==> src/rtl/dispatcher_pkg.sv <==
// Shared types and geometry for the fetch sequencer and its exponent unpacker.
package dispatcher_pkg;

  typedef enum logic [1:0] {
    ST_IDLE = 2'd0,
    ST_EXP  = 2'd1,
    ST_MAN  = 2'd2,
    ST_DONE = 2'd3
  } fetch_state_e;

  localparam int EXP_LINES  = 16;
  localparam int MAN_LINES  = 512;
  localparam int BEAT_W     = 11;
  // k = {packed line index, byte within line}
  localparam int EXP_IDX_W  = 4;
  localparam int BYTE_SEL_W = 5;
  localparam int UNPACK_W   = EXP_IDX_W + BYTE_SEL_W;

endpackage

==> src/rtl/exp_unpacker.sv <==
// Walks k over every packed exponent byte once per fetch and emits one aligned
// write per cycle to the side chosen for the current fetch.
module exp_unpacker #(
  parameter int DATA_WIDTH = 256
) (
  input  logic                  i_clk,
  input  logic                  i_reset_n,
  input  logic                  i_start,
  input  logic                  i_target,
  input  logic [DATA_WIDTH-1:0] i_rd_data,
  output logic [3:0]            o_rd_addr,
  output logic [8:0]            o_wr_addr,
  output logic [7:0]            o_wr_data,
  output logic                  o_left_wr_en,
  output logic                  o_right_wr_en,
  output logic                  o_done
);
  import dispatcher_pkg::*;

  logic                   arm_q;
  logic                   active_q;
  logic [UNPACK_W-1:0]    k_q;
  logic                   done_q;
  logic [UNPACK_W-1:0]    aw_addr_q;
  logic [7:0]             aw_data_q;
  logic                   left_en_q;
  logic                   right_en_q;
  logic [BYTE_SEL_W+2:0]  bit_lo;
  logic [7:0]             byte_sel;

  assign bit_lo    = {k_q[BYTE_SEL_W-1:0], 3'b000};
  assign byte_sel  = i_rd_data[bit_lo +: 8];
  assign o_rd_addr = k_q[UNPACK_W-1:BYTE_SEL_W];

  // arm_q adds the second cycle of delay between MAN entry and k=0
  always_ff @(posedge i_clk or negedge i_reset_n) begin
    if (!i_reset_n) begin
      arm_q      <= 1'b0;
      active_q   <= 1'b0;
      k_q        <= '0;
      done_q     <= 1'b0;
      aw_addr_q  <= '0;
      aw_data_q  <= '0;
      left_en_q  <= 1'b0;
      right_en_q <= 1'b0;
    end else begin
      arm_q      <= i_start;
      left_en_q  <= active_q & ~i_target;
      right_en_q <= active_q & i_target;
      if (active_q) begin
        aw_addr_q <= k_q;
        aw_data_q <= byte_sel;
      end
      if (arm_q) begin
        active_q <= 1'b1;
        k_q      <= '0;
      end else if (active_q) begin
        k_q <= k_q + UNPACK_W'(1);
        if (k_q == '1) active_q <= 1'b0;
      end
      if (i_start) done_q <= 1'b0;
      else if (active_q && k_q == '1) done_q <= 1'b1;
    end
  end

  assign o_wr_addr     = aw_addr_q;
  assign o_wr_data     = aw_data_q;
  assign o_left_wr_en  = left_en_q;
  assign o_right_wr_en = right_en_q;
  assign o_done        = done_q;

endmodule

==> src/rtl/dispatcher_fetch_sequencer.sv <==
// Accepts one fetch at a time, streams exponent then mantissa lines into the
// line buffer, and drives the exponent unpacker once the exponent lines are in.
module dispatcher_fetch_sequencer #(
  parameter int DATA_WIDTH = 256,
  parameter int EXP_LINES  = dispatcher_pkg::EXP_LINES,
  parameter int MAN_LINES  = dispatcher_pkg::MAN_LINES
) (
  input  logic                  i_clk,
  input  logic                  i_reset_n,
  input  logic                  i_fetch_valid,
  input  logic                  i_fetch_target,
  output logic                  o_fetch_ready,
  input  logic [DATA_WIDTH-1:0] i_line_data,
  input  logic                  i_line_valid,
  output logic                  o_line_ready,
  output logic [DATA_WIDTH-1:0] o_wr_data,
  output logic [10:0]           o_wr_addr,
  output logic                  o_wr_en,
  output logic                  o_wr_target,
  output logic [3:0]            o_exp_packed_rd_addr,
  output logic                  o_exp_packed_rd_target,
  input  logic [DATA_WIDTH-1:0] i_exp_packed_rd_data,
  output logic [8:0]            o_left_exp_aligned_wr_addr,
  output logic [7:0]            o_left_exp_aligned_wr_data,
  output logic                  o_left_exp_aligned_wr_en,
  output logic [8:0]            o_right_exp_aligned_wr_addr,
  output logic [7:0]            o_right_exp_aligned_wr_data,
  output logic                  o_right_exp_aligned_wr_en,
  output logic                  o_busy,
  output logic                  o_done
);
  import dispatcher_pkg::*;

  localparam logic [BEAT_W-1:0] LAST_EXP = BEAT_W'(EXP_LINES - 1);
  localparam logic [BEAT_W-1:0] TOTAL    = BEAT_W'(EXP_LINES + MAN_LINES);

  fetch_state_e          state_q;
  logic [BEAT_W-1:0]     beat_q;
  logic                  target_q;
  logic                  start_q;
  logic                  busy_q;
  logic                  ready_q;
  logic                  done_q;
  logic                  wr_en_q;
  logic [BEAT_W-1:0]     wr_addr_q;
  logic [DATA_WIDTH-1:0] wr_data_q;
  logic                  wr_target_q;
  logic                  line_ready;
  logic                  line_acc;
  logic                  fetch_acc;
  logic                  unp_done;
  logic [8:0]            aw_addr;
  logic [7:0]            aw_data;

  // beat_q < TOTAL is the same as "mantissa count below MAN_LINES" in MAN
  assign line_ready = (state_q == ST_EXP) || (state_q == ST_MAN && beat_q < TOTAL);
  assign line_acc   = i_line_valid & line_ready;
  assign fetch_acc  = i_fetch_valid & ready_q;

  always_ff @(posedge i_clk or negedge i_reset_n) begin
    if (!i_reset_n) begin
      state_q  <= ST_IDLE;
      beat_q   <= '0;
      target_q <= 1'b0;
      start_q  <= 1'b0;
      busy_q   <= 1'b0;
      ready_q  <= 1'b1;
      done_q   <= 1'b0;
    end else begin
      start_q <= 1'b0;
      done_q  <= 1'b0;
      case (state_q)
        ST_IDLE: begin
          if (fetch_acc) begin
            target_q <= i_fetch_target;
            beat_q   <= '0;
            state_q  <= ST_EXP;
            busy_q   <= 1'b1;
            ready_q  <= 1'b0;
          end
        end
        ST_EXP: begin
          if (line_acc) begin
            beat_q <= beat_q + BEAT_W'(1);
            if (beat_q == LAST_EXP) begin
              state_q <= ST_MAN;
              start_q <= 1'b1;
            end
          end
        end
        ST_MAN: begin
          if (line_acc) beat_q <= beat_q + BEAT_W'(1);
          // beat_q == TOTAL: the final mantissa write is on the outputs now
          if (beat_q == TOTAL && unp_done) begin
            state_q <= ST_DONE;
            done_q  <= 1'b1;
          end
        end
        default: begin
          state_q <= ST_IDLE;
          busy_q  <= 1'b0;
          ready_q <= 1'b1;
        end
      endcase
    end
  end

  always_ff @(posedge i_clk or negedge i_reset_n) begin
    if (!i_reset_n) begin
      wr_en_q     <= 1'b0;
      wr_addr_q   <= '0;
      wr_data_q   <= '0;
      wr_target_q <= 1'b0;
    end else begin
      wr_en_q <= line_acc;
      if (line_acc) begin
        wr_addr_q   <= beat_q;
        wr_data_q   <= i_line_data;
        wr_target_q <= target_q;
      end
    end
  end

  exp_unpacker #(
    .DATA_WIDTH(DATA_WIDTH)
  ) u_exp_unpacker (
    .i_clk        (i_clk),
    .i_reset_n    (i_reset_n),
    .i_start      (start_q),
    .i_target     (target_q),
    .i_rd_data    (i_exp_packed_rd_data),
    .o_rd_addr    (o_exp_packed_rd_addr),
    .o_wr_addr    (aw_addr),
    .o_wr_data    (aw_data),
    .o_left_wr_en (o_left_exp_aligned_wr_en),
    .o_right_wr_en(o_right_exp_aligned_wr_en),
    .o_done       (unp_done)
  );

  assign o_fetch_ready               = ready_q;
  assign o_line_ready                = line_ready;
  assign o_wr_data                   = wr_data_q;
  assign o_wr_addr                   = wr_addr_q;
  assign o_wr_en                     = wr_en_q;
  assign o_wr_target                 = wr_target_q;
  assign o_exp_packed_rd_target      = target_q;
  assign o_left_exp_aligned_wr_addr  = aw_addr;
  assign o_left_exp_aligned_wr_data  = aw_data;
  assign o_right_exp_aligned_wr_addr = aw_addr;
  assign o_right_exp_aligned_wr_data = aw_data;
  assign o_busy                      = busy_q;
  assign o_done                      = done_q;

endmodule

==> config.mk <==
export PLATFORM = ihp-sg13g2
export DESIGN_NAME = dispatcher_fetch_sequencer
export DESIGN_NICKNAME = d
export VERILOG_FILES = /design/src/rtl/dispatcher_pkg.sv /design/src/rtl/exp_unpacker.sv /design/src/rtl/dispatcher_fetch_sequencer.sv
export SDC_FILE = /design/constraint.sdc
export NUM_CORES = 1
export LEC_CHECK = 0
export ABC_CLOCK_PERIOD_IN_PS = 1500
export BUFFER_PORTS_ARGS = -buffer_cell sg13g2_buf_2
export CORE_UTILIZATION = 35
export CTS_BUF_LIST = sg13g2_buf_8
export CTS_CLUSTER_SIZE = 8
export DETAILED_ROUTE_END_ITERATION = 10
export GPL_ROUTABILITY_DRIVEN = 0
export PLACE_DENSITY = 0.61
export SYNTH_ARGS = -nofsm -noshare
export SYNTH_HDL_FRONTEND = slang
export SYNTH_SLANG_ARGS = --single-unit
==> constraint.sdc <==
create_clock -name i_clk -period 1.5 [get_ports i_clk]
set_input_delay 0.075 -clock i_clk [delete_from_list [all_inputs] [get_ports i_clk]]
set_output_delay 0.075 -clock i_clk [all_outputs]
set_load 0.02 [all_outputs]
After elaboration in Yosys (flattened, before gate mapping)
Index checks and enable logic that the tools add are counted.
{"block": "totals", "ff_bits": 318, "output_inout_bits": 314, "wordCells": 76, "input_bits": 517}
{"block": "op_classes", "eq_ne": 10, "n_lt_le_gt_ge": 1, "add_sub_neg": 2, "n_reduce_logical": 13, "bitwise_logic": 6, "n_shift": 1, "mux": 24}
{"op": "$shiftx A256 B9 Y8", "count": 1}
{"op": "$mux W11", "count": 2}
{"op": "$pmux W11 S2", "count": 1}
{"op": "$mux W9", "count": 2}
{"op": "$mux W1", "count": 12}
{"op": "$add A11 B1 Y11 const B", "count": 1}
{"op": "$eq A11 B10 Y1 const B", "count": 1}
{"op": "$eq A11 B4 Y1 const B", "count": 1}
{"op": "$lt A11 B10 Y1 const B", "count": 1}
{"op": "$add A9 B1 Y9 const B", "count": 1}
{"op": "$eq A9 B9 Y1 const B", "count": 1}
{"op": "$mux W2", "count": 4}
{"op": "$ne A2 B1 Y1 const B", "count": 3}
{"op": "$pmux W2 S3", "count": 1}
{"op": "$reduce_bool A2 Y1", "count": 3}
{"op": "$and A1 B1 Y1", "count": 4}
{"op": "$ne A2 B2 Y1 const B", "count": 2}
{"op": "$pmux W1 S2", "count": 2}
{"op": "$reduce_and A2 Y1", "count": 2}
{"op": "$reduce_and A4 Y1", "count": 1}
{"op": "$logic_and A1 B1 Y1", "count": 3}
{"op": "$reduce_and A3 Y1", "count": 1}
{"op": "$eq A2 B1 Y1 const B", "count": 1}
{"op": "$eq A2 B2 Y1 const B", "count": 1}
{"op": "4 further kinds", "count": 5}

Depth between registers and ports, before layout
Gate-level depths: netlist of the first run.
{"block": "logic_depth", "ltp_word": 6, "depth_mapped": 9, "ltp_nobuf": 7}

Cells and area by module
A second synthesis of the first run with hierarchy kept.
{"block": "unflattened", "hier_cells": 1017, "hier_area_um2": 27746.8}
{"mod": "dispatcher_fetch_sequencer", "instances": 1, "cells_each": 692, "area_each_um2": 21507.8, "seq_area_each_um2": 14059.8}
{"mod": "exp_unpacker", "instances": 1, "cells_each": 325, "area_each_um2": 6239.0, "seq_area_each_um2": 1518.7}

Least setup slack after synthesis of the first run
Ideal clock, no wire load.
{"block": "synth_timing", "path_type": "register to register", "from": "register beat_q[5]", "to": "register wr_data_q[100], in the netlist o_wr_data[100]", "t_required_ps": 1378, "stages_incl_launch_ff": 10, "path_buffers": 2, "path_slack_ps": 148, "synth_period_minus_slack_ps": 1352, "arrival_time_ps": 1230, "setup_ps": 122, "cell_sequence": "dfrbpq_1 -> or4_1 -> o21ai_1 -> a21oi_2 -> inv_4 -> nand2_2 -> inv_4 -> buf_8 -> buf_8 -> mux2_1"}
{"block": "synth_via", "elab_chain_cells": 4}
{"item": "from (decl)", "line_no": "dispatcher_fetch_sequencer.sv:38", "source": "logic [BEAT_W-1:0] beat_q;"}
{"item": "from (signal assigned)", "line_no": "dispatcher_fetch_sequencer.sv:84", "source": "beat_q <= beat_q + BEAT_W'(1);"}
{"item": "from (signal assigned)", "line_no": "dispatcher_fetch_sequencer.sv:92", "source": "if (line_acc) beat_q <= beat_q + BEAT_W'(1);"}
{"item": "$lt A11 B10 Y1", "line_no": "dispatcher_fetch_sequencer.sv:56", "source": "assign line_ready = (state_q == ST_EXP) || (state_q == ST_MAN && beat_q < TOTAL);"}
{"item": "$logic_and A1 B1 Y1", "line_no": "dispatcher_fetch_sequencer.sv:56"}
{"item": "$logic_or A1 B1 Y1", "line_no": "dispatcher_fetch_sequencer.sv:56"}
{"item": "named net o_line_ready", "line_no": "dispatcher_fetch_sequencer.sv:15", "source": "output logic o_line_ready,"}
{"item": "$and A1 B1 Y1", "line_no": "dispatcher_fetch_sequencer.sv:57", "source": "assign line_acc = i_line_valid & line_ready;"}
{"item": "to (signal assigned)", "line_no": "dispatcher_fetch_sequencer.sv:118", "source": "wr_data_q <= i_line_data;"}
{"item": "to (decl)", "line_no": "dispatcher_fetch_sequencer.sv:46", "source": "logic [DATA_WIDTH-1:0] wr_data_q;"}
The timed path passes the listed nets, and every way through them passes these cells.
A chain may end at the register's enable or synchronous reset.

Final worst setup path of the first run
{"block": "layout_timing", "from": "register beat_q[5]", "to": "register state_q[1]"}
{"block": "layout_via", "elab_chain_cells": 6, "word_cells_on_any_way": 11, "classes_between": "1 x order compare; 5 x eq/ne; 1 x bitwise; 4 x reduce/logical"}
{"item": "$lt A11 B10 Y1", "line_no": "dispatcher_fetch_sequencer.sv:56"}
{"item": "$logic_and A1 B1 Y1", "line_no": "dispatcher_fetch_sequencer.sv:56"}
{"item": "$logic_or A1 B1 Y1", "line_no": "dispatcher_fetch_sequencer.sv:56"}
{"item": "$and A1 B1 Y1", "line_no": "dispatcher_fetch_sequencer.sv:57"}
{"item": "$ne A2 B2 Y1 (no line)"}
{"item": "$reduce_and A4 Y1 (no line) (*)"}
{"item": "to (signal assigned)", "line_no": "dispatcher_fetch_sequencer.sv:62", "source": "state_q <= ST_IDLE;"}
{"item": "to (signal assigned)", "line_no": "dispatcher_fetch_sequencer.sv:77", "source": "state_q <= ST_EXP;"}
{"item": "to (signal assigned)", "line_no": "dispatcher_fetch_sequencer.sv:86", "source": "state_q <= ST_MAN;"}
{"item": "to (decl)", "line_no": "dispatcher_fetch_sequencer.sv:37", "source": "fetch_state_e state_q;"}
Every way passes the cells marked *; elsewhere a longest branch is shown, timed or not.

==> flow_metrics.env, run 1 <==
export IMPL_status="finished, final reports clean"
export IMPL_drt_iter0_markers=733
export IMPL_area_growth_pct=54.3
export IMPL_core_mm2=0.0749
export IMPL_setup_violations_final=0
export IMPL_nets=2775
export IMPL_synth_area_mm2=0.0266
export IMPL_syn_nets=1523
export IMPL_p_leak_nw=2530
export IMPL_numCtsBuffers=50
export IMPL_viasPerCell=5.83
export IMPL_synth_area_leaders="dfrbpq_1 (59%), mux2_1 (21%), mux4_1 (7.6%)"
export IMPL_p_clk_share_pct=14.0
export IMPL_period_share_pct=95.1
export IMPL_synth_area_leader_cell="dfrbpq_1"
export IMPL_stdcell_count=2266
export IMPL_drv_fanout=0
export IMPL_rr_startpoint="beat_q[5]"
export IMPL_fmax_mhz=701
export IMPL_layout_drive_gt1_share_pct=42.9
export IMPL_ys_seq_area_share_pct=58.7
export IMPL_post_dp_cell_area_mm2=0.0347
export IMPL_finalMaxSlewViolations=0
export IMPL_cts_tree="done"
export IMPL_n_antenna_cell=0
export IMPL_swShare_pct=28.1
export IMPL_htreeDepth=3
export IMPL_hold_end="u_exp_unpacker.o_wr_data[1]"
export IMPL_die_area_mm2=0.0964
export IMPL_p_int_mw=26.0
export IMPL_clk_pin_slew_ns=0.03
export IMPL_irDropWorstVdd_mv=15.6
export IMPL_crit_path_max_fanout=3
export IMPL_drc=0
export IMPL_p_comb_share_pct=36.5
export IMPL_pwr_density_cell_mw_per_mm2=881
export IMPL_synthCells=1006
export IMPL_clock_sinks=318
export IMPL_end_kind="flop"
export IMPL_hold_class="primary input to flop"
export IMPL_r2r_setup_slack_ns=0.07
export IMPL_die_width_um=310
export IMPL_netlist_top_cells_count="dfrbpq_1 (318), mux2_1 (308), mux4_1 (53), buf_1 (47)"
export IMPL_cap_violations=0
export IMPL_synth_seq_cells=318
export IMPL_ant_nets=0
export IMPL_finalHoldViolations=0
export IMPL_dp_hpwl_um=70300
export IMPL_dr_pass1_iters=4
export IMPL_overflow=0
export IMPL_synth_top_area_share_pct=58.7
export IMPL_start_kind="flop"
export IMPL_yosysMostFrequentCell="dfrbpq_1"
export IMPL_yosys_warnings=1
export IMPL_wire_per_inst_um=40.4
export IMPL_hold_depth=5
export IMPL_rows=72
export IMPL_start_util_pct=35.5
export IMPL_dominantRegCellSynth="dfrbpq_1"
export IMPL_dieHeight_um=310
export IMPL_num_vias=13220
export IMPL_r2r_cells=12
export IMPL_hold_start="i_exp_packed_rd_data[169]"
export IMPL_worstReg2RegEnd="state_q[1]"
export IMPL_tap_cells=0
export IMPL_avgSynthCellArea_um2=26.4
export IMPL_root_buffer="buf_8"
export IMPL_max_clock_path_buffers=3
export IMPL_finalCriticalPeriod_ns=1.43
export IMPL_grtUsageTotal_pct=11.7
export IMPL_required_ns=1.70
export IMPL_worst_slew_pin_slew_ns=0.297
export IMPL_grt_pass1_wl_um=126000
export IMPL_antenna_found_initial=0
export IMPL_fin_skew_ns=0.0142
export IMPL_rsz0062_at_grt="true"
export IMPL_fillers=3773
export IMPL_grt_max_degree=9
export IMPL_synth_cell_type_count=33
export IMPL_p_sw_mw=10.1
export IMPL_pin_count=831
export IMPL_place_port_buffers=830
export IMPL_crit_type="flop to flop"
export IMPL_grt_pass1_vias=14371
export IMPL_cp_arrival_ns=1.62
export IMPL_maxSlewHeadroom_pct=88.2
export IMPL_postLayoutCellArea_mm2=0.0410
export IMPL_insertion_delay_ns=0.31
export IMPL_routed_wirelength_um=91600
export IMPL_p_seq_share_pct=49.5
export IMPL_place_inst=1925
==> flip-flops by register name (all words and copies together), names as in the netlist, 2 cells and up <==
register                  flops
u_exp_unpacker.k_q            9
u_exp_unpacker.o_wr_addr      9
o_wr_addr                    11
o_wr_data                   256
state_q                       2
u_exp_unpacker.o_wr_data      8
beat_q                       11
==> worst max-delay path, cell delays in order, from the launching register on <==
cell and delay [ns]:
dfrbpq_1 0.17, or4_1 0.22, buf_1 0.08, buf_1 0.07, buf_1 0.06, buf_1 0.06, buf_1 0.07, buf_1 0.07
buf_1 0.06, buf_1 0.07, nor2_1 0.10, and4_1 0.21, or2_1 0.09
==> power groups by stage <==
stage | registers [mW] | logic [mW] | clock network, mW
after detailed placement | 17.9 | 12.0 | 0
final | 17.9 | 13.2 | 5.04
after floorplan | 19.4 | 5.37 | 0
after global placement | 17.8 | 11.9 | 0
after CTS | 17.8 | 12.6 | 5.04
after global routing | 18.1 | 13.8 | 5.40
==> routing by layer <==
metal   part of all wire, %  wire (um)  vias up  global-route usage [%]
Metal5                0.052         48        -                       0
Metal4                  2.3       2110        8                   0.513
Metal3                   46      42100      259                    19.5
Metal2                   52      47300     6455                    27.7
Metal1                    -          -     6498                       -
==> how the worst max path moves through the flow <==
| stage | slack [ns] | to | from | depth (start not counted) |
|---|---|---|---|---|
| after floorplan | 0.15 | o_wr_data[100] | beat_q[5] | 9 |
| after global placement | 0.05 | o_wr_data[231] | beat_q[5] | 9 |
| after detailed placement | -0.17 | o_wr_data[182] | beat_q[6] | 10 |
| after CTS | 0.01 | o_wr_data[109] | beat_q[6] | 11 |
| after global routing | -0.06 | state_q[0] | beat_q[8] | 12 |
| final | 0.07 | state_q[1] | beat_q[5] | 12 |
==> area by class of cell <==
class	instances	area (um2)	share of cell area (%)
multi-input cells	581	9740	23.8
clock inverters	3	27.2	0.0664
flip-flops and latches	318	15600	38.0
repair buffers	1294	14200	34.7
clock buffers	57	1340	3.28
inverters	13	81.6	0.199
==> kinds of logic (layout without fill, tap and decap cells) <==
group	Yosys count	after routing	synth area share (%)
AO/OA/AOI/OAI	62	62	2.36
multiplexers	361	361	28.6
flip-flops	318	318	58.7
XOR/XNOR	9	9	0.492
buffers and inverters	107	1367	4.67
AND/OR/NAND/NOR	149	149	5.17
==> per-stage QoR <==
stage / hold WS (ns) / setup WS [ns] / util [%] / setup TNS, ns / power, mW
4_1_cts: 0.0618 / 0.0103 / 53.9 / 0 / 35.4
6_report: 0.0918 / 0.0740 / 54.7 / 0 / 36.1
3_3_place_gp: 0.204 / 0.0481 / 46.3 / 0 / 29.8
3_5_place_dp: 0.201 / -0.171 / 46.4 / -9.72 / 29.9
2_1_floorplan: 0.172 / 0.148 / - / 0 / 24.7
5_1_grt: 0.0573 / -0.0602 / 54.7 / -1.54 / 37.3
==> cell usage in the layout (no fill, tap or decap), drive strengths merged, types with 5 or more instances in the layout <==
master       count
xor2             6
and2            11
inv             16
nand3           20
dfrbpq         318
nand4            5
mux2           308
o21ai           27
nor2b            7
buf           1093
nand2b          20
nand2           20
nor2            27
or3              8
and4             6
dlygate4sd3    258
mux4            53
a22oi           13
a21oi           15
a221oi           5
nor3            12
==> timing repair <==
item / CTS / global route
resized for setup: 15 / 41
pin swaps: 2 / 3
setup buffers: 1 / 22
hold buffers: 258 / 0
setup endpoints to repair: 86 / 206
hold endpoints to repair: 258 / 0
Power figures use the tool's default switching activity.
==> run 2: changes to the inputs <==
--- a/config.mk
+++ b/config.mk
@@ -7,12 +7,13 @@
 export LEC_CHECK = 0
 export ABC_CLOCK_PERIOD_IN_PS = 1500
 export BUFFER_PORTS_ARGS = -buffer_cell sg13g2_buf_2
-export CORE_UTILIZATION = 35
+export CORE_AREA = 18 18 269 272
 export CTS_BUF_LIST = sg13g2_buf_8
 export CTS_CLUSTER_SIZE = 8
 export DETAILED_ROUTE_END_ITERATION = 10
+export DIE_AREA = 0 0 287 290
 export GPL_ROUTABILITY_DRIVEN = 0
-export PLACE_DENSITY = 0.61
+export PLACE_DENSITY = 0.72
 export SYNTH_ARGS = -nofsm -noshare
 export SYNTH_HDL_FRONTEND = slang
 export SYNTH_SLANG_ARGS = --single-unit
==> flow_metrics.env, run 2 (same netlist as run 1, synthesis figures left out) <==
export IMPL_stdcell_count=2237
export IMPL_fin_util_pct=64.6
export IMPL_critPathMaxStageDelay_ns=0.22
export IMPL_dp_slack_ns=0.0453
export IMPL_end_kind="flop"
export IMPL_cts_tree="done"
export IMPL_fin_setup_tns_ns=0
export IMPL_area_growth_pct=52.0
export IMPL_ant_nets=0
export IMPL_die_area_mm2=0.0832
export IMPL_clock_sinks=318
export IMPL_place_inst=1929
export IMPL_critPathBufInv=5
export IMPL_crit_path_max_fanout=8
export IMPL_pin_count=831
export IMPL_num_vias=13878
export IMPL_clk_pin_slew_ns=0.04
export IMPL_n_antenna_cell=0
export IMPL_multiInputGateArea_mm2=0.00975
export IMPL_rsz0062_at_grt="true"
export IMPL_die_width_um=287
export IMPL_period_share_pct=96.2
export IMPL_grt_max_degree=9
export IMPL_tap_cells=0
export IMPL_drt_iter0_markers=1137
export IMPL_maxSlewHeadroom_pct=89.1
export IMPL_grtUsageTotal_pct=14.4
export IMPL_crit_type="flop to flop"
export IMPL_p_leak_nw=1820
export IMPL_post_dp_cell_area_mm2=0.0349
export IMPL_required_ns=1.66
export IMPL_cap_violations=0
export IMPL_drc=0
export IMPL_cpMaxStageDelayCell="or4_1"
export IMPL_crit_family="buffers and inverters"
export IMPL_dieHeight_um=290
export IMPL_insertion_delay_ns=0.29
export IMPL_overflow=0
export IMPL_r2r_setup_slack_ns=0.06
export IMPL_core_mm2=0.0625
export IMPL_max_clock_path_buffers=3
export IMPL_holdWs_ns=0.111
export IMPL_finalCriticalPeriod_ns=1.44
export IMPL_cp_cell_sequence="or4_1, o21ai_1, a21oi_2, inv_4, nand2_2, inv_4, buf_8, buf_4, buf_8, mux2_1"
export IMPL_total_power_mw=35.6
export IMPL_dr_pass1_iters=5
export IMPL_start_kind="flop"
export IMPL_numCtsBuffers=49
export IMPL_htreeDepth=3
export IMPL_rows=66
export IMPL_grt_pass1_vias=14480
export IMPL_status="finished, final reports clean"
export IMPL_wire_per_inst_um=43.4
export IMPL_fin_skew_ns=0.0110
export IMPL_layout_drive_gt1_share_pct=42.7
export IMPL_metal3_length_um=42000
export IMPL_grt_pass1_wl_um=133000
export IMPL_finalHoldViolations=0
export IMPL_setup_violations_final=0
export IMPL_wl_metal4_um=5010
export IMPL_viasPerCell=6.20
export IMPL_place_port_buffers=830
export IMPL_irDropWorstVdd_mv=8.31
export IMPL_nets=2755
export IMPL_drt_metal2_wl_um=49800
export IMPL_seqCellArea_mm2=0.0156
export IMPL_routed_wirelength_um=97100
export IMPL_setup_slack_ns=0.0566
export IMPL_drv_fanout=0
export IMPL_pwr_density_cell_mw_per_mm2=883
export IMPL_antenna_found_initial=0
export IMPL_hold_class="primary input to flop"
export IMPL_start_util_pct=42.5
export IMPL_dp_hpwl_um=71100
export IMPL_layout_common_cells="buf_2 (860), dfrbpq_1 (318), mux2_1 (308), dlygate4sd3_1 (258), buf_1 (116)"
export IMPL_fillers=2662
export IMPL_largest_reg_flops=256
export IMPL_finalMaxSlewViolations=0
export IMPL_root_buffer="buf_8"
export IMPL_postLayoutCellArea_mm2=0.0404
export IMPL_worst_slew_pin_slew_ns=0.272
export IMPL_fmax_mhz=693
export IMPL_final_common_cell="buf_2"
export IMPL_cp_arrival_ns=1.61
==> run 2: cell types whose count changed in the layout (fill, tap and decap cells not counted) <==
cell and change:
inv_1 -1, inv_4 -2, buf_1 -12, inv_2 +1
buf_4 -8, nor3_1 -1, nor3_2 +1, buf_8 +3
buf_16 -10
==> run 2: cell type report <==
cell class,count,share of cell area [%]
clock inverter,1,0.0180
clock buffer,49,2.86
timing repair buffer,1275,34.2
sequential,318,38.6
multi-input combinational,581,24.1
inverter,13,0.202
==> run 2: worst min-delay path, delay by kind of cell <==
family | cells | cell delay, ns
AOI/OAI and AO/OA | 1 | 0.05
buffers and inverters | 1 | 0.09
and+or+nand+nor | 2 | 0.15
==> run 2: path summary, 6_finish.rpt <==
kind | start | endpoint | depth (start not counted)
max reg2reg | beat_q[8] | o_wr_data[211] | 10
max | beat_q[8] | o_wr_data[211] | 10
min | i_line_valid | beat_q[2] | 4
max in group asynchronous | i_reset_n | o_wr_data[137] | 5
min in group asynchronous | i_reset_n | o_wr_addr[4] | 2
min reg2reg | start_q | u_exp_unpacker.arm_q | 0
==> run 2: power by group <==
part | internal, mW | total, mW | switching, mW
registers | 16.3 | 18.0 | 1.66
logic | 6.60 | 13.1 | 6.47
clock network | 2.42 | 4.60 | 2.18
total | 25.3 | 35.6 | 10.3
==> run 2: timing repair <==
item / in CTS / in global routing
endpoints found under the setup margin: 0 / 85
setup buffers: 0 / 0
endpoints found under the hold margin: 258 / 0
hold buffers: 258 / 0
gates resized for setup: 0 / 22
==> run 2: routing by layer <==
metal | vias up | track usage, % | share of wire [%]
Metal1 | 6442 | - | -
Metal2 | 6874 | 35.6 | 51
Metal3 | 544 | 22.1 | 43
Metal4 | 18 | 1.09 | 5.2
Metal5 | - | 0.209 | 0.36
==> run 3: changes to the inputs <==
--- a/config.mk
+++ b/config.mk
@@ -7,13 +7,13 @@
 export LEC_CHECK = 0
 export ABC_CLOCK_PERIOD_IN_PS = 1500
 export BUFFER_PORTS_ARGS = -buffer_cell sg13g2_buf_2
-export CORE_AREA = 18 18 269 272
-export CTS_BUF_LIST = sg13g2_buf_8
+export CORE_AREA = 18 18 264 267
+export CTS_BUF_LIST = sg13g2_buf_4 sg13g2_buf_8 sg13g2_buf_16
 export CTS_CLUSTER_SIZE = 8
 export DETAILED_ROUTE_END_ITERATION = 10
-export DIE_AREA = 0 0 287 290
+export DIE_AREA = 0 0 282 285
 export GPL_ROUTABILITY_DRIVEN = 0
-export PLACE_DENSITY = 0.72
+export PLACE_DENSITY = 0.74
 export SYNTH_ARGS = -nofsm -noshare
 export SYNTH_HDL_FRONTEND = slang
 export SYNTH_SLANG_ARGS = --single-unit
==> flow_metrics.env, run 3 (same netlist as run 1, synthesis figures left out) <==
export IMPL_status="finished, final reports clean"
export IMPL_multiInputGateArea_mm2=0.00974
export IMPL_dr_pass1_iters=5
export IMPL_pwr_density_cell_mw_per_mm2=934
export IMPL_fmax_mhz=688
export IMPL_place_port_buffers=830
export IMPL_final_common_cell="buf_2"
export IMPL_crit_top_cell="buf_8"
export IMPL_swShare_pct=29.1
export IMPL_stdcell_count=2226
export IMPL_die_width_um=282
export IMPL_ant_nets=0
export IMPL_grt_pass1_wl_um=137000
export IMPL_finalHoldViolations=0
export IMPL_globalRoutemetal4Util_pct=1.04
export IMPL_cts_tree="done"
export IMPL_insertion_delay_ns=0.32
export IMPL_fillers=2385
export IMPL_irDropWorstVdd_mv=19.3
export IMPL_max_clock_path_buffers=3
export IMPL_antenna_found_initial=0
export IMPL_p_comb_share_pct=34.8
export IMPL_core_mm2=0.0604
export IMPL_fin_setup_tns_ns=0
export IMPL_num_vias=14661
export IMPL_tap_cells=0
export IMPL_setup_violations_final=0
export IMPL_drv_fanout=0
export IMPL_htreeDepth=3
export IMPL_wire_per_inst_um=47.0
export IMPL_cp_arrival_ns=1.63
export IMPL_dp_hpwl_um=71200
export IMPL_cpMaxStageDelayCell="or4_1"
export IMPL_viasPerCell=6.59
export IMPL_p_clk_share_pct=17.9
export IMPL_overflow=0
export IMPL_required_ns=1.68
export IMPL_rows=65
export IMPL_dieHeight_um=285
export IMPL_metal3_usage_pct=23.5
export IMPL_grtUsageTotal_pct=15.5
export IMPL_drt_iter0_markers=1475
export IMPL_clk_pin_slew_ns=0.03
export IMPL_grt_max_degree=9
export IMPL_pin_count=831
export IMPL_cap_violations=0
export IMPL_crit_path_max_fanout=8
export IMPL_end_kind="flop"
export IMPL_start_util_pct=44.0
export IMPL_n_antenna_cell=0
export IMPL_p_leak_nw=1670
export IMPL_place_inst=1916
export IMPL_largest_reg_flops=256
export IMPL_clock_sinks=318
export IMPL_p_seq_share_pct=47.3
export IMPL_layout_common_cells="buf_2 (867), dfrbpq_1 (318), mux2_1 (306), dlygate4sd3_1 (258), buf_1 (90)"
export IMPL_crit_type="flop to flop"
export IMPL_cp_cell_sequence="or4_1, o21ai_1, a21oi_2, inv_4, nand2_2, inv_4, buf_8, buf_8, buf_8, mux2_1"
export IMPL_worst_slew_pin_slew_ns=0.293
export IMPL_fin_skew_ns=0.0117
export IMPL_rsz0062_at_grt="true"
export IMPL_finalMaxSlewViolations=0
export IMPL_drc=0
export IMPL_grt_use_metal2_pct=39.3
export IMPL_layout_drive_gt1_share_pct=43.7
export IMPL_root_buffer="buf_8"
export IMPL_finalCriticalPeriod_ns=1.45
export IMPL_p_int_mw=27.3
export IMPL_grt_busiest_layer="Metal2"
export IMPL_start_kind="flop"
export IMPL_die_area_mm2=0.0804
export IMPL_hold_class="primary input to asynchronous set/reset pin"
export IMPL_grt_pass1_vias=14664
export IMPL_nets=2744
export IMPL_r2r_setup_slack_ns=0.05
export IMPL_r2r_cells=10
export IMPL_critPathMaxStageDelay_ns=0.22
export IMPL_numCtsBuffers=49
export IMPL_period_share_pct=96.9
export IMPL_area_growth_pct=55.2
export IMPL_p_sw_mw=11.2
export IMPL_maxSlewHeadroom_pct=88.3
export IMPL_routed_wirelength_um=105000
export IMPL_seqCellArea_mm2=0.0156
==> run 3: stage by stage <==
step           util [%]  setup WS [ns]  hold slack (ns)  power [mW]  cell area (um2)
3_5_place_dp       57.5         0.0235            0.205        29.9            34700
3_3_place_gp       57.5         0.0761            0.205        29.7            34700
2_1_floorplan         -          0.148            0.172        24.7            26600
4_1_cts            67.8         0.0140           0.0530        37.1            41000
6_report           68.2         0.0472           0.0708        38.5            41200
5_1_grt            68.2        -0.0571           0.0377        39.5            41200
==> run 3: worst paths after layout <==
kind                                      startpoint                          end
setup / recovery                           beat_q[8]               o_wr_data[188]
hold / removal                             i_reset_n               o_wr_data[102]
setup reg to reg                           beat_q[8]               o_wr_data[188]
hold reg to reg                              start_q         u_exp_unpacker.arm_q
max in group asynchronous                  i_reset_n               o_wr_data[166]
min in group i_clk         i_exp_packed_rd_data[169]  u_exp_unpacker.o_wr_data[1]
==> run 3: metal layers <==
metal	routed length (um)	up-vias
Metal5	123	-
Metal2	53700	7388
Metal4	7070	14
Metal1	-	6432
Metal3	43800	827
==> run 3: area by class of cell <==
| cell class | count | area share [%] |
|---|---|---|
| multi-input cells | 581 | 23.6 |
| clock buffers | 49 | 4.92 |
| inverters | 13 | 0.198 |
| clock inverters | 1 | 0.0176 |
| repair buffers | 1264 | 33.4 |
| flip-flops and latches | 318 | 37.8 |
==> run 3: power by group through the flow <==
| stage | Sequential [mW] | Clock (mW) | Combinational [mW] |
|---|---|---|---|
| 2_1_floorplan | 19.4 | 0 | 5.37 |
| 3_3_place_gp | 17.8 | 0 | 11.9 |
| 3_5_place_dp | 17.9 | 0 | 12.0 |
| 4_1_cts | 17.8 | 6.74 | 12.6 |
| 5_1_grt | 18.4 | 7.18 | 13.9 |
| 6_report | 18.2 | 6.91 | 13.4 |
==> run 3: worst max-delay path, delay by kind of cell (launching register included) <==
kind / cells / cell delay [ns]
multiplexers: 1 / 0.20
AO/OA/AOI/OAI: 2 / 0.24
flip-flops: 1 / 0.18
buffers and inverters: 5 / 0.39
AND/OR/NAND/NOR: 2 / 0.30
==> run 3: what timing repair did <==
| action | CTS | global route |
|---|---|---|
| setup endpoints to repair | 4 | 183 |
| endpoints found under the hold margin | 258 | 0 |
| resized for setup | 2 | 48 |
| hold buffers | 258 | 0 |
| pin swaps | 0 | 4 |
| setup buffers | 0 | 2 |
